**config.mk**
```make
export PLATFORM = asap7
export DESIGN_NAME = bmp_stream_parser_flat
export DESIGN_NICKNAME = d
export VERILOG_FILES = /design/src/rtl/bmp_stream_parser_if.sv /design/src/rtl/bmp_stream_parser.sv /design/src/flat_wrapper.sv
export SDC_FILE = /design/constraint.sdc
export NUM_CORES = 1
export LEC_CHECK = 0
export BUFFER_PORTS_ARGS = -buffer_cell BUFx2_ASAP7_75t_R
export CAP_MARGIN = 20
export CORE_MARGIN = 1.2
export CORE_UTILIZATION = 48
export CORNER = TC
export DETAILED_ROUTE_END_ITERATION = 10
export GPL_ROUTABILITY_DRIVEN = 0
export PLACE_DENSITY = 0.68
export SETUP_SLACK_MARGIN = 2.0
export SYNTH_ARGS = -nofsm -noshare
export SYNTH_HDL_FRONTEND = slang
export SYNTH_SLANG_ARGS = --single-unit
export TNS_END_PERCENT = 5
```
**constraint.sdc**
```tcl
# times in ps, capacitances in fF
create_clock -name clk -period 910 [get_ports clk]
set_input_delay 182 -clock clk [delete_from_list [all_inputs] [get_ports clk]]
set_output_delay 182 -clock clk [all_outputs]
set_load 1 [all_outputs]
```
**src/rtl/bmp_stream_parser_if.sv**
```systemverilog
// ---------------------------------------------------------------------------
// bmp_stream_parser_if
//   Bundles the byte-stream input, the parsed header fields and the pixel
//   stream output of bmp_stream_parser.
//
//   Byte stream  : byte_valid / byte_data / byte_ready (valid/ready)
//   Header       : hdr_valid pulse with bmp_size, data_offset, bmp_width,
//                  bmp_height
//   Pixel stream : pix_valid / pix_ready / pix_data {R,G,B} / pix_x / pix_y
//                  with pix_sof, pix_eol, pix_eof markers
//   Status       : frame_done pulse, sticky err
//
//   master : the surrounding system (byte source, pixel sink)
//   slave  : the parser
// ---------------------------------------------------------------------------
interface bmp_stream_parser_if #(
  parameter int X_W = 12,
  parameter int Y_W = 12
);
  logic           byte_valid;
  logic [7:0]     byte_data;
  logic           byte_ready;
  logic           hdr_valid;
  logic [31:0]    bmp_size;
  logic [31:0]    data_offset;
  logic [31:0]    bmp_width;
  logic [31:0]    bmp_height;
  logic           pix_valid;
  logic           pix_ready;
  logic [23:0]    pix_data;
  logic [X_W-1:0] pix_x;
  logic [Y_W-1:0] pix_y;
  logic           pix_sof;
  logic           pix_eol;
  logic           pix_eof;
  logic           frame_done;
  logic           err;

  modport master (
    output byte_valid, byte_data, pix_ready,
    input  byte_ready, hdr_valid, bmp_size, data_offset, bmp_width, bmp_height,
    input  pix_valid, pix_data, pix_x, pix_y, pix_sof, pix_eol, pix_eof,
    input  frame_done, err
  );

  modport slave (
    input  byte_valid, byte_data, pix_ready,
    output byte_ready, hdr_valid, bmp_size, data_offset, bmp_width, bmp_height,
    output pix_valid, pix_data, pix_x, pix_y, pix_sof, pix_eol, pix_eof,
    output frame_done, err
  );
endinterface

```
**src/rtl/bmp_stream_parser.sv**
```systemverilog
// ---------------------------------------------------------------------------
// bmp_stream_parser
//   Receives a 24-bit BMP file as a byte stream in file order, parses the
//   54-byte file + info header, skips up to the pixel data offset, assembles
//   B,G,R triplets into {R,G,B} pixels, strips row padding and discards any
//   trailing bytes up to the declared file size.
//
//   Ports:
//     clk   : system clock, rising edge
//     rst_n : asynchronous active-low reset
//     bus   : bmp_stream_parser_if.slave (byte stream in, header fields,
//             pixel stream out, frame_done pulse, sticky err)
// ---------------------------------------------------------------------------
module bmp_stream_parser #(
  parameter int X_W = 12,
  parameter int Y_W = 12
) (
  input logic                clk,
  input logic                rst_n,
  bmp_stream_parser_if.slave bus
);

  typedef enum logic [2:0] {
    S_HDR, S_SKIP, S_PIX, S_PAD, S_TAIL, S_ERR
  } state_e;

  typedef struct packed {
    logic [23:0]    data;
    logic [X_W-1:0] x;
    logic [Y_W-1:0] y;
    logic           sof;
    logic           eol;
    logic           eof;
  } pix_t;

  state_e         state_q, state_d;
  logic [31:0]    cnt_q, cnt_d;
  logic [7:0]     sig0_q, sig0_d;
  logic [31:0]    size_q, size_d;
  logic [31:0]    off_q, off_d;
  logic [31:0]    width_q, width_d;
  logic [31:0]    height_q, height_d;
  logic [15:0]    bpp_q, bpp_d;
  logic [31:0]    comp_q, comp_d;
  logic [1:0]     ph_q, ph_d;
  logic [7:0]     b_q, b_d;
  logic [7:0]     g_q, g_d;
  logic [X_W-1:0] x_q, x_d;
  logic [Y_W-1:0] y_q, y_d;
  logic [1:0]     pad_q, pad_d;
  pix_t           pix_q, pix_d;
  logic           pix_valid_q, pix_valid_d;
  logic           hdr_valid_q, hdr_valid_d;
  logic           frame_done_q, frame_done_d;
  logic           err_q, err_d;

  logic           byte_ready;
  logic           accept;
  logic           hdr_ok;
  logic           at_last_x;
  logic           at_last_y;
  logic           row_done;

  assign at_last_x = (x_q == (width_q[X_W-1:0] - X_W'(1)));
  assign at_last_y = (y_q == (height_q[Y_W-1:0] - Y_W'(1)));

  // Height must also be positive: a negative (top-down) height has bit 31 set
  // and therefore fails the upper-bits-zero test as well.
  assign hdr_ok = (bpp_q == 16'd24) && (comp_q == 32'd0) &&
                  (width_q != 32'd0) && ((width_q >> X_W) == 32'd0) &&
                  (height_q != 32'd0) && ((height_q >> Y_W) == 32'd0) &&
                  (off_q >= 32'd54);

  // Only the pixel state can stall the byte stream; TAIL stops taking bytes
  // once the declared size is reached so the next frame's byte 0 waits.
  always_comb begin
    byte_ready = 1'b1;
    case (state_q)
      S_PIX:   byte_ready = !(pix_valid_q && !bus.pix_ready);
      S_TAIL:  byte_ready = (cnt_q < size_q);
      default: byte_ready = 1'b1;
    endcase
  end

  assign accept = bus.byte_valid && byte_ready;

  always_comb begin
    // NOTE: every next-state signal takes its held value first, so no path
    // through the case below leaves one unassigned and no latch is inferred.
    state_d      = state_q;
    cnt_d        = cnt_q;
    sig0_d       = sig0_q;
    size_d       = size_q;
    off_d        = off_q;
    width_d      = width_q;
    height_d     = height_q;
    bpp_d        = bpp_q;
    comp_d       = comp_q;
    ph_d         = ph_q;
    b_d          = b_q;
    g_d          = g_q;
    x_d          = x_q;
    y_d          = y_q;
    pad_d        = pad_q;
    pix_d        = pix_q;
    pix_valid_d  = pix_valid_q;
    hdr_valid_d  = 1'b0;
    frame_done_d = 1'b0;
    err_d        = err_q;
    row_done     = 1'b0;

    if (pix_valid_q && bus.pix_ready) pix_valid_d = 1'b0;
    if (accept) cnt_d = cnt_q + 32'd1;

    case (state_q)
      S_HDR: begin
        if (accept) begin
          if (cnt_q == 32'd0) sig0_d = bus.byte_data;
          // Little-endian capture: byte lane k of each field sits at base+k.
          for (int k = 0; k < 4; k++) begin
            if (cnt_q == 32'(2 + k))  size_d[8*k +: 8]   = bus.byte_data;
            if (cnt_q == 32'(10 + k)) off_d[8*k +: 8]    = bus.byte_data;
            if (cnt_q == 32'(18 + k)) width_d[8*k +: 8]  = bus.byte_data;
            if (cnt_q == 32'(22 + k)) height_d[8*k +: 8] = bus.byte_data;
            if (cnt_q == 32'(30 + k)) comp_d[8*k +: 8]   = bus.byte_data;
          end
          for (int k = 0; k < 2; k++) begin
            if (cnt_q == 32'(28 + k)) bpp_d[8*k +: 8] = bus.byte_data;
          end
          if ((cnt_q == 32'd1) && !((sig0_q == 8'h42) && (bus.byte_data == 8'h4D))) begin
            err_d   = 1'b1;
            state_d = S_ERR;
          end
          if (cnt_q == 32'd53) begin
            if (hdr_ok) begin
              hdr_valid_d = 1'b1;
              ph_d        = 2'd0;
              x_d         = '0;
              y_d         = '0;
              state_d     = (off_q > 32'd54) ? S_SKIP : S_PIX;
            end else begin
              err_d   = 1'b1;
              state_d = S_ERR;
            end
          end
        end
      end

      // Leave on the byte that brings the count to the offset, so the first
      // pixel byte is taken without a bubble.
      S_SKIP: begin
        if (accept && (cnt_d == off_q)) state_d = S_PIX;
      end

      S_PIX: begin
        if (accept) begin
          case (ph_q)
            2'd0: begin
              b_d  = bus.byte_data;
              ph_d = 2'd1;
            end
            2'd1: begin
              g_d  = bus.byte_data;
              ph_d = 2'd2;
            end
            default: begin
              ph_d        = 2'd0;
              pix_valid_d = 1'b1;
              pix_d.data  = {bus.byte_data, g_q, b_q};
              pix_d.x     = x_q;
              pix_d.y     = y_q;
              pix_d.sof   = (x_q == '0) && (y_q == '0);
              pix_d.eol   = at_last_x;
              pix_d.eof   = at_last_x && at_last_y;
              if (!at_last_x) begin
                x_d = x_q + X_W'(1);
              end else if (width_q[1:0] != 2'd0) begin
                // Rows are padded to 4 bytes; 3*w mod 4 makes the pad w mod 4.
                pad_d   = width_q[1:0];
                state_d = S_PAD;
              end else begin
                row_done = 1'b1;
              end
            end
          endcase
        end
      end

      S_PAD: begin
        if (accept) begin
          if (pad_q == 2'd1) row_done = 1'b1;
          else               pad_d    = pad_q - 2'd1;
        end
      end

      S_TAIL: begin
        if (cnt_d >= size_q) begin
          frame_done_d = 1'b1;
          cnt_d        = '0;
          state_d      = S_HDR;
        end
      end

      default: ;  // S_ERR: swallow bytes until reset
    endcase

    // End of a row (after its padding, if any). On the last row, finish the
    // frame at once when the declared size is already covered.
    if (row_done) begin
      x_d = '0;
      if (at_last_y) begin
        if (cnt_d >= size_q) begin
          frame_done_d = 1'b1;
          cnt_d        = '0;
          state_d      = S_HDR;
        end else begin
          state_d = S_TAIL;
        end
      end else begin
        y_d     = y_q + Y_W'(1);
        state_d = S_PIX;
      end
    end
  end

  always_ff @(posedge clk or negedge rst_n) begin
    if (!rst_n) begin
      state_q      <= S_HDR;
      cnt_q        <= '0;
      sig0_q       <= '0;
      size_q       <= '0;
      off_q        <= '0;
      width_q      <= '0;
      height_q     <= '0;
      bpp_q        <= '0;
      comp_q       <= '0;
      ph_q         <= '0;
      b_q          <= '0;
      g_q          <= '0;
      x_q          <= '0;
      y_q          <= '0;
      pad_q        <= '0;
      pix_q        <= '0;
      pix_valid_q  <= 1'b0;
      hdr_valid_q  <= 1'b0;
      frame_done_q <= 1'b0;
      err_q        <= 1'b0;
    end else begin
      // NOTE: non-blocking assignments so every register samples the values
      // that were present before this edge.
      state_q      <= state_d;
      cnt_q        <= cnt_d;
      sig0_q       <= sig0_d;
      size_q       <= size_d;
      off_q        <= off_d;
      width_q      <= width_d;
      height_q     <= height_d;
      bpp_q        <= bpp_d;
      comp_q       <= comp_d;
      ph_q         <= ph_d;
      b_q          <= b_d;
      g_q          <= g_d;
      x_q          <= x_d;
      y_q          <= y_d;
      pad_q        <= pad_d;
      pix_q        <= pix_d;
      pix_valid_q  <= pix_valid_d;
      hdr_valid_q  <= hdr_valid_d;
      frame_done_q <= frame_done_d;
      err_q        <= err_d;
    end
  end

  assign bus.byte_ready  = byte_ready;
  assign bus.hdr_valid   = hdr_valid_q;
  assign bus.bmp_size    = size_q;
  assign bus.data_offset = off_q;
  assign bus.bmp_width   = width_q;
  assign bus.bmp_height  = height_q;
  assign bus.pix_valid   = pix_valid_q;
  assign bus.pix_data    = pix_q.data;
  assign bus.pix_x       = pix_q.x;
  assign bus.pix_y       = pix_q.y;
  assign bus.pix_sof     = pix_q.sof;
  assign bus.pix_eol     = pix_q.eol;
  assign bus.pix_eof     = pix_q.eof;
  assign bus.frame_done  = frame_done_q;
  assign bus.err         = err_q;

endmodule

```
**src/flat_wrapper.sv**
```systemverilog
// flat-port wrapper written by rule: the top's interface ports become plain ports
module bmp_stream_parser_flat 
#(
  parameter int X_W = 12,
  parameter int Y_W = 12
)
  (clk, rst_n, bus_byte_valid, bus_byte_data, bus_pix_ready, bus_byte_ready, bus_hdr_valid, bus_bmp_size, bus_data_offset, bus_bmp_width, bus_bmp_height, bus_pix_valid, bus_pix_data, bus_pix_x, bus_pix_y, bus_pix_sof, bus_pix_eol, bus_pix_eof, bus_frame_done, bus_err);
  bmp_stream_parser_if #(.X_W(X_W), .Y_W(Y_W)) bus_i ();
  input logic clk;
  input logic rst_n;
  input wire logic [$bits(bus_i.byte_valid)-1:0] bus_byte_valid;
  input wire logic [$bits(bus_i.byte_data)-1:0] bus_byte_data;
  input wire logic [$bits(bus_i.pix_ready)-1:0] bus_pix_ready;
  output wire logic [$bits(bus_i.byte_ready)-1:0] bus_byte_ready;
  output wire logic [$bits(bus_i.hdr_valid)-1:0] bus_hdr_valid;
  output wire logic [$bits(bus_i.bmp_size)-1:0] bus_bmp_size;
  output wire logic [$bits(bus_i.data_offset)-1:0] bus_data_offset;
  output wire logic [$bits(bus_i.bmp_width)-1:0] bus_bmp_width;
  output wire logic [$bits(bus_i.bmp_height)-1:0] bus_bmp_height;
  output wire logic [$bits(bus_i.pix_valid)-1:0] bus_pix_valid;
  output wire logic [$bits(bus_i.pix_data)-1:0] bus_pix_data;
  output wire logic [$bits(bus_i.pix_x)-1:0] bus_pix_x;
  output wire logic [$bits(bus_i.pix_y)-1:0] bus_pix_y;
  output wire logic [$bits(bus_i.pix_sof)-1:0] bus_pix_sof;
  output wire logic [$bits(bus_i.pix_eol)-1:0] bus_pix_eol;
  output wire logic [$bits(bus_i.pix_eof)-1:0] bus_pix_eof;
  output wire logic [$bits(bus_i.frame_done)-1:0] bus_frame_done;
  output wire logic [$bits(bus_i.err)-1:0] bus_err;
  assign bus_i.byte_valid = bus_byte_valid;
  assign bus_i.byte_data = bus_byte_data;
  assign bus_i.pix_ready = bus_pix_ready;
  assign bus_byte_ready = bus_i.byte_ready;
  assign bus_hdr_valid = bus_i.hdr_valid;
  assign bus_bmp_size = bus_i.bmp_size;
  assign bus_data_offset = bus_i.data_offset;
  assign bus_bmp_width = bus_i.bmp_width;
  assign bus_bmp_height = bus_i.bmp_height;
  assign bus_pix_valid = bus_i.pix_valid;
  assign bus_pix_data = bus_i.pix_data;
  assign bus_pix_x = bus_i.pix_x;
  assign bus_pix_y = bus_i.pix_y;
  assign bus_pix_sof = bus_i.pix_sof;
  assign bus_pix_eol = bus_i.pix_eol;
  assign bus_pix_eof = bus_i.pix_eof;
  assign bus_frame_done = bus_i.frame_done;
  assign bus_err = bus_i.err;
  bmp_stream_parser #(.X_W(X_W), .Y_W(Y_W)) u_core (.clk(clk), .rst_n(rst_n), .bus(bus_i));
endmodule
```
==> results of run 1 <==
[kinds of logic after synthesis]
family,Yosys count,share of synthesized area [%]
and+or+nand+nor,785,24.49
AOI/OAI and AO/OA,553,20.32
adders and majority gates,5,0.2210
xor gates and xnor gates,113,6.134
other,1,0.01473
buffers and inverters,427,8.212
DFF,318,40.61
[critical path: cells and delay by family, from the launching register on]
kind | cells | cell delay [ps]
AOI/OAI and AO/OA | 10 | 371
xor gates and xnor gates | 2 | 92
DFF | 1 | 81
buffers and inverters | 2 | 65
and+or+nand+nor | 7 | 237
[routing by layer]
layer	up-vias	part of all wire (%)	global-route usage, %
M7	-	0	0
M3	1775	48	24.47
M5	2	2.5	1.860
M2	12760	36	30.30
M1	7958	-	-
M4	218	13	2.802
M6	0	0	0
[registers in the layout, indices dropped and copies added (netlist names), 12 cells and up]
signal                  count
u_core.bus.bmp_width       32
u_core.bus.pix_x           12
u_core.bus.pix_y           12
u_core.bus.pix_data        24
u_core.cnt_q               32
u_core.bus.bmp_size        32
u_core.x_q                 12
u_core.comp_q              32
u_core.bus.data_offset     32
u_core.bus.bmp_height      32
u_core.y_q                 12
u_core.bpp_q               16
[layout by cell type, fill, tap and decap left out, drive strengths merged, types with 62 or more instances in the layout]
cell type / instances
AND3: 112
NAND2: 214
AO21: 184
INV: 276
OA21: 189
XNOR2: 101
TIEHI: 318
AND4: 62
NOR2: 160
AND2: 72
BUF: 274
DFFASRHQN: 318
[worst paths after layout]
path / from / to / slack [ps] / cells after the start
max: u_core.bus.bmp_size[29] / u_core.bus.frame_done / 17 / 21
min: u_core.ph_q[0] / u_core.ph_q[0] / 60 / 1
max reg2reg: u_core.bus.bmp_size[29] / u_core.bus.frame_done / 17 / 21
min reg2reg: u_core.ph_q[0] / u_core.ph_q[0] / 60 / 1
max in group asynchronous: rst_n / u_core.bus.bmp_size[26] / 568 / 2
min in group asynchronous: rst_n / u_core.bus.pix_y[5] / 85 / 1
[report_power, final]
group	switching, mW	internal, mW
logic	0.210	0.198
registers	0.0535	0.450
clock network	0.156	0.154
total	0.420	0.802
[layout make-up]
class,count,share of cell area (%)
multi-input combinational,1456,45.93
sequential,318,36.45
timing repair buffer,249,5.881
tie,318,4.206
inverter,269,3.562
clock buffer,25,1.953
tap,182,1.605
clock inverter,9,0.4100
==> metrics.yaml, run 1 <==
layout:
  nFillCells: 3174
  seq_area_sq_um: 120.5
  final_nets: 2643
  syn2layout_area_growth_pct: 11.40
  fin_util_pct: 54.31
  final_cells: 2826
  n_antenna_cell: 0
  finalInstanceArea_sq_um: 330.7
  drive_gt1_share_pct: 29.61
  multi_input_area_sq_um: 151.9
critical_path:
  startpoint_type: "flip-flop"
  critPathKind: "flip-flop to flip-flop"
  critPathSlowestCell: "DFFASRHQNx1"
  critPathMaxStageDelay_ps: 81
  worstPathRequired_ps: 983
  crit_chain: "XNOR2x2 -> AND4x2 -> AND4x2 -> NAND3x1 -> AO21x1 -> AO32x2 -> BUFx10 -> NAND2x1 -> XNOR2x2 -> AO222x2 -> OA211x2 -> OA211x2 -> OA31x2 -> AO221x1 -> AO33x2 -> OR4x1 -> OR4x1 -> AO21x1 -> AO21x2 -> BUFx6f -> NAND2x2"
  cp.arrival_ps: 966
  crit_path_end_kind: "flip-flop"
  cp_max_fo: 32
cts:
  cts_setup_buffers: 0
  cts-hold-fix-buffers: 0
  clk_latency_ps: 96
  cts_sinks: 318
  cts_tree: "done"
  cts_buffers: 19
  path_clk_slew_ps: 20
  cts_resized: 0
  htreeDepth: 1
  ctsLongestPathBuffers: 3
  clock-root-buffer: "BUFx8"
hold_path:
  min_path_type: "flip-flop to flip-flop"
yosys:
  synth.top_cells.by_area: "DFFASRHQNx1 (41%), OA21x2 (6.5%), NAND2x1 (6.3%), AO21x1 (5.4%), XNOR2x2 (5.1%)"
  syn_inst: 2202
  yosys_register_bits: 318
  avgSynthCellArea_sq_um: 0.1348
  synth_top_area_share_pct: 40.61
  syn_area_sq_um: 296.9
  yosysSeqAreaShare_pct: 40.61
  yosysWarnings: 1
  ys.flop_type: "DFFASRHQNx1"
  yosysMostFrequentCell: "DFFASRHQNx1"
  yosys.cell_types.count: 53
  async_reset_ff_share_pct: 100.0
  synth_commonest_cells: "DFFASRHQNx1 (318), INVx1 (268), NAND2x1 (213)"
  yosysTopAreaCell: "DFFASRHQNx1"
sta:
  drv_slew: 35
  setup_viol: 0
  finalCritPeriodShare_pct: 98.18
  slew_headroom_pct: -3.737
  clock_skew_ps: 11.44
  fmax_mhz: 1119
  period_minus_slack_ps: 893.4
  fin_ws_ps: 16.55
  hold_viol: 0
  rsz0062_at_grt: "false"
  setup_tns_ps: 0
  hold_ws_ps: 59.99
  worstMarginPinSlew_ps: 332.0
routing:
  vias: 22710
  wl_m4_um: 1002
  ant_nets: 0
  wl_m3_um: 3749
  wirelength_um: 7782
  routed_via_density: 8.038
  drtIter0Drc: 693
  drc: 0
  dr.pass1.iters: 6
  wl_per_cell_um: 2.754
  wl_m2_um: 2831
run_status:
  outcome: "finished, violations left"
  violations: "slew limit"
run:
  drv_cap: 0
floorplan:
  die_h_um: 27.27
  start_util_pct: 48.75
  num_io_pins: 196
  die_w_um: 27.27
  die-area_sq_um: 743.5
  fp.coreArea_sq_um: 609.0
  rows: 91
place:
  dp_cells: 2792
  placement.cell_area_sq_um: 322.9
  dpl_worst_slack_ps: 36.64
  numPortBuffers: 195
  place_hpwl_um: 5661
global_routing:
  grt_pass1_vias: 19530
  grt_remaining_overflow: 0
  grt_use_total_pct: 12.15
  grt_pass1_wl_um: 11450
  grt_max_degree: 112
pwr:
  p_per_area_nw_per_um2: 3697
  power_mw: 1.223
  total_leakage_power_nw: 290.1
  vdd.ir_drop.worst_uv: 1552
Note: power is estimated with default switching activity, not from simulation.
==> run 2: changes to the inputs <==
--- a/config.mk
+++ b/config.mk
@@ -12,8 +12,9 @@
 export CORNER = TC
 export DETAILED_ROUTE_END_ITERATION = 10
 export GPL_ROUTABILITY_DRIVEN = 0
-export PLACE_DENSITY = 0.68
+export PLACE_DENSITY = 0.76
 export SETUP_SLACK_MARGIN = 2.0
+export SLEW_MARGIN = 20
 export SYNTH_ARGS = -nofsm -noshare
 export SYNTH_HDL_FRONTEND = slang
 export SYNTH_SLANG_ARGS = --single-unit
==> constraint.sdc (replaced) <==
# times in ps, capacitances in fF
create_clock -name clk -period 910 [get_ports clk]
set_input_delay 227.5 -clock clk [delete_from_list [all_inputs] [get_ports clk]]
set_output_delay 227.5 -clock clk [all_outputs]
set_load 1 [all_outputs]
==> metrics.yaml, run 2 (synthesis results as in run 1) <==
sta:
  fmax_mhz: 1128
  setup_viol: 0
  rsz0062_at_grt: "false"
  finalCritPeriodShare_pct: 97.42
  slew_headroom_pct: 26.11
  hold_viol: 0
  drv_slew: 0
  period_minus_slack_ps: 886.5
  setup_tns_ps: 0
  worstMarginPinSlew_ps: 236.5
  clock_skew_ps: 10.25
routing:
  dr.pass1.iters: 4
  drc: 0
  ant_nets: 0
  drtIter0Drc: 747
  wl_m3_um: 3717
  wl_m4_um: 1073
  wl_m2_um: 2636
  wl_per_cell_um: 2.710
  routed_via_density: 8.108
  top_layer_used: "M5"
  vias: 22880
  wirelength_um: 7649
place:
  place_hpwl_um: 5631
  placement.cell_area_sq_um: 322.1
  numPortBuffers: 195
cts:
  cts_tree: "done"
  cts-hold-fix-buffers: 0
  path_clk_slew_ps: 17
  clk_latency_ps: 94
  cts_setup_buffers: 0
  cts_sinks: 318
  clock-root-buffer: "BUFx8"
  ctsLongestPathBuffers: 3
  cts_resized: 0
  htreeDepth: 1
  cts_buffers: 19
pwr:
  power_mw: 1.228
  clkPwrFrac_pct: 25.5
  total_leakage_power_nw: 290.3
  combinationalPowerShare_pct: 33.5
  internal_power_uw: 804.8
  p_sw_uw: 423.2
  seqPwrFrac_pct: 41.0
  p_per_area_nw_per_um2: 3708
  power.share.switching_pct: 34.46
  vdd.ir_drop.worst_uv: 1702
global_routing:
  grt_pass1_wl_um: 11320
  grt_pass1_vias: 19650
  grt_use_total_pct: 11.94
  grt_max_degree: 101
  grt_remaining_overflow: 0
layout:
  finalInstanceArea_sq_um: 331.3
  final_nets: 2639
  drive_gt1_share_pct: 29.51
  n_antenna_cell: 0
  syn2layout_area_growth_pct: 11.59
  fin_util_pct: 54.40
  nFillCells: 3041
  final_cell_mix: "DFFASRHQNx1 (318), TIEHIx1 (318), INVx1 (268)"
critical_path:
  cp_max_fo: 24
  worstPathRequired_ps: 983
  startpoint_type: "flip-flop"
  critPathKind: "flip-flop to flip-flop"
  crit_path_end_kind: "flip-flop"
  cp.arrival_ps: 959
floorplan:
  die-area_sq_um: 743.5
  die_h_um: 27.27
  num_io_pins: 196
  start_util_pct: 48.75
  rows: 91
  die_w_um: 27.27
  fp.coreArea_sq_um: 609.0
run:
  drv_cap: 0
hold_path:
  min_path_type: "flip-flop to flip-flop"
run_status:
  outcome: "finished, final reports clean"
-- run 2: changes by cell type in the layout (fill, tap and decap cells not counted), sizes merged --
cell / previous run / this run
BUF: 274 / 268
INV: 276 / 278
-- run 2: path summary, 6_finish.rpt --
path / from / to / slack, ps / cells after the start
worst max-delay path: u_core.cnt_q[28] / u_core.cnt_q[26] / 23 / 21
worst min-delay path: u_core.ph_q[0] / u_core.ph_q[0] / 62 / 1
worst max register to register: u_core.cnt_q[28] / u_core.cnt_q[26] / 23 / 21
worst min register to register: u_core.ph_q[0] / u_core.ph_q[0] / 62 / 1
max in group asynchronous: rst_n / u_core.comp_q[14] / 562 / 4
min in group asynchronous: rst_n / u_core.bus.pix_y[4] / 139 / 1
-- run 2: power by group through the flow --
stage / Sequential (mW) / Combinational, mW / Clock, mW
3_3_place_gp: 0.511 / 0.401 / 0
4_1_cts: 0.504 / 0.407 / 0.313
2_1_floorplan: 0.492 / 0.344 / 0
3_5_place_dp: 0.513 / 0.405 / 0
5_1_grt: 0.507 / 0.429 / 0.326
6_report: 0.503 / 0.412 / 0.313
-- run 2: worst max-delay path, stage by stage (launching register included) --
cell and delay (ps):
DFFASRHQNx1 88, XNOR2x1 35, AND4x2 49, AND4x2 51, OAI21x1 23, AND4x1 22
AO32x2 44, BUFx6f 27, NAND2x1 32, XNOR2x2 49, AO32x1 40, AO32x1 34
AO221x1 41, OA21x2 44, AO21x1 58, OA211x2 46, OA221x2 38, NAND3x1 17
AO21x1 23, AO21x2 25, BUFx6f 28, AND3x2 33
-- run 2: cell type report --
cell class                 instances  area (sq um)  share of cell area [%]
multi-input combinational       1456         151.9                   45.86
clock buffer                      23         6.415                   1.937
timing repair buffer             245         19.86                   5.994
sequential                       318         120.5                   36.39
inverter                         269         11.78                   3.556
clock inverter                    11         1.545                  0.4665
tie                              318         13.91                   4.199
tap                              182         5.307                   1.602
-- run 2: layer usage --
| layer | GRT usage, % | vias to the layer above |
|---|---|---|
| M2 | 29.22 | 12660 |
| M6 | 0 | 0 |
| M5 | 2.060 | 0 |
| M3 | 24.29 | 2039 |
| M1 | - | 7950 |
| M7 | 0 | - |
| M4 | 2.739 | 232 |
-- run 2: through the flow --
stage,setup WS (ps),hold slack [ps],cells
after global routing,6.860,61.65,2822
after detailed placement,10.55,61.08,2784
final,23.50,62.04,2822
after global placement,20.06,59.83,2784
after CTS,40.69,60.89,2818
after floorplan,75.80,56.71,2519
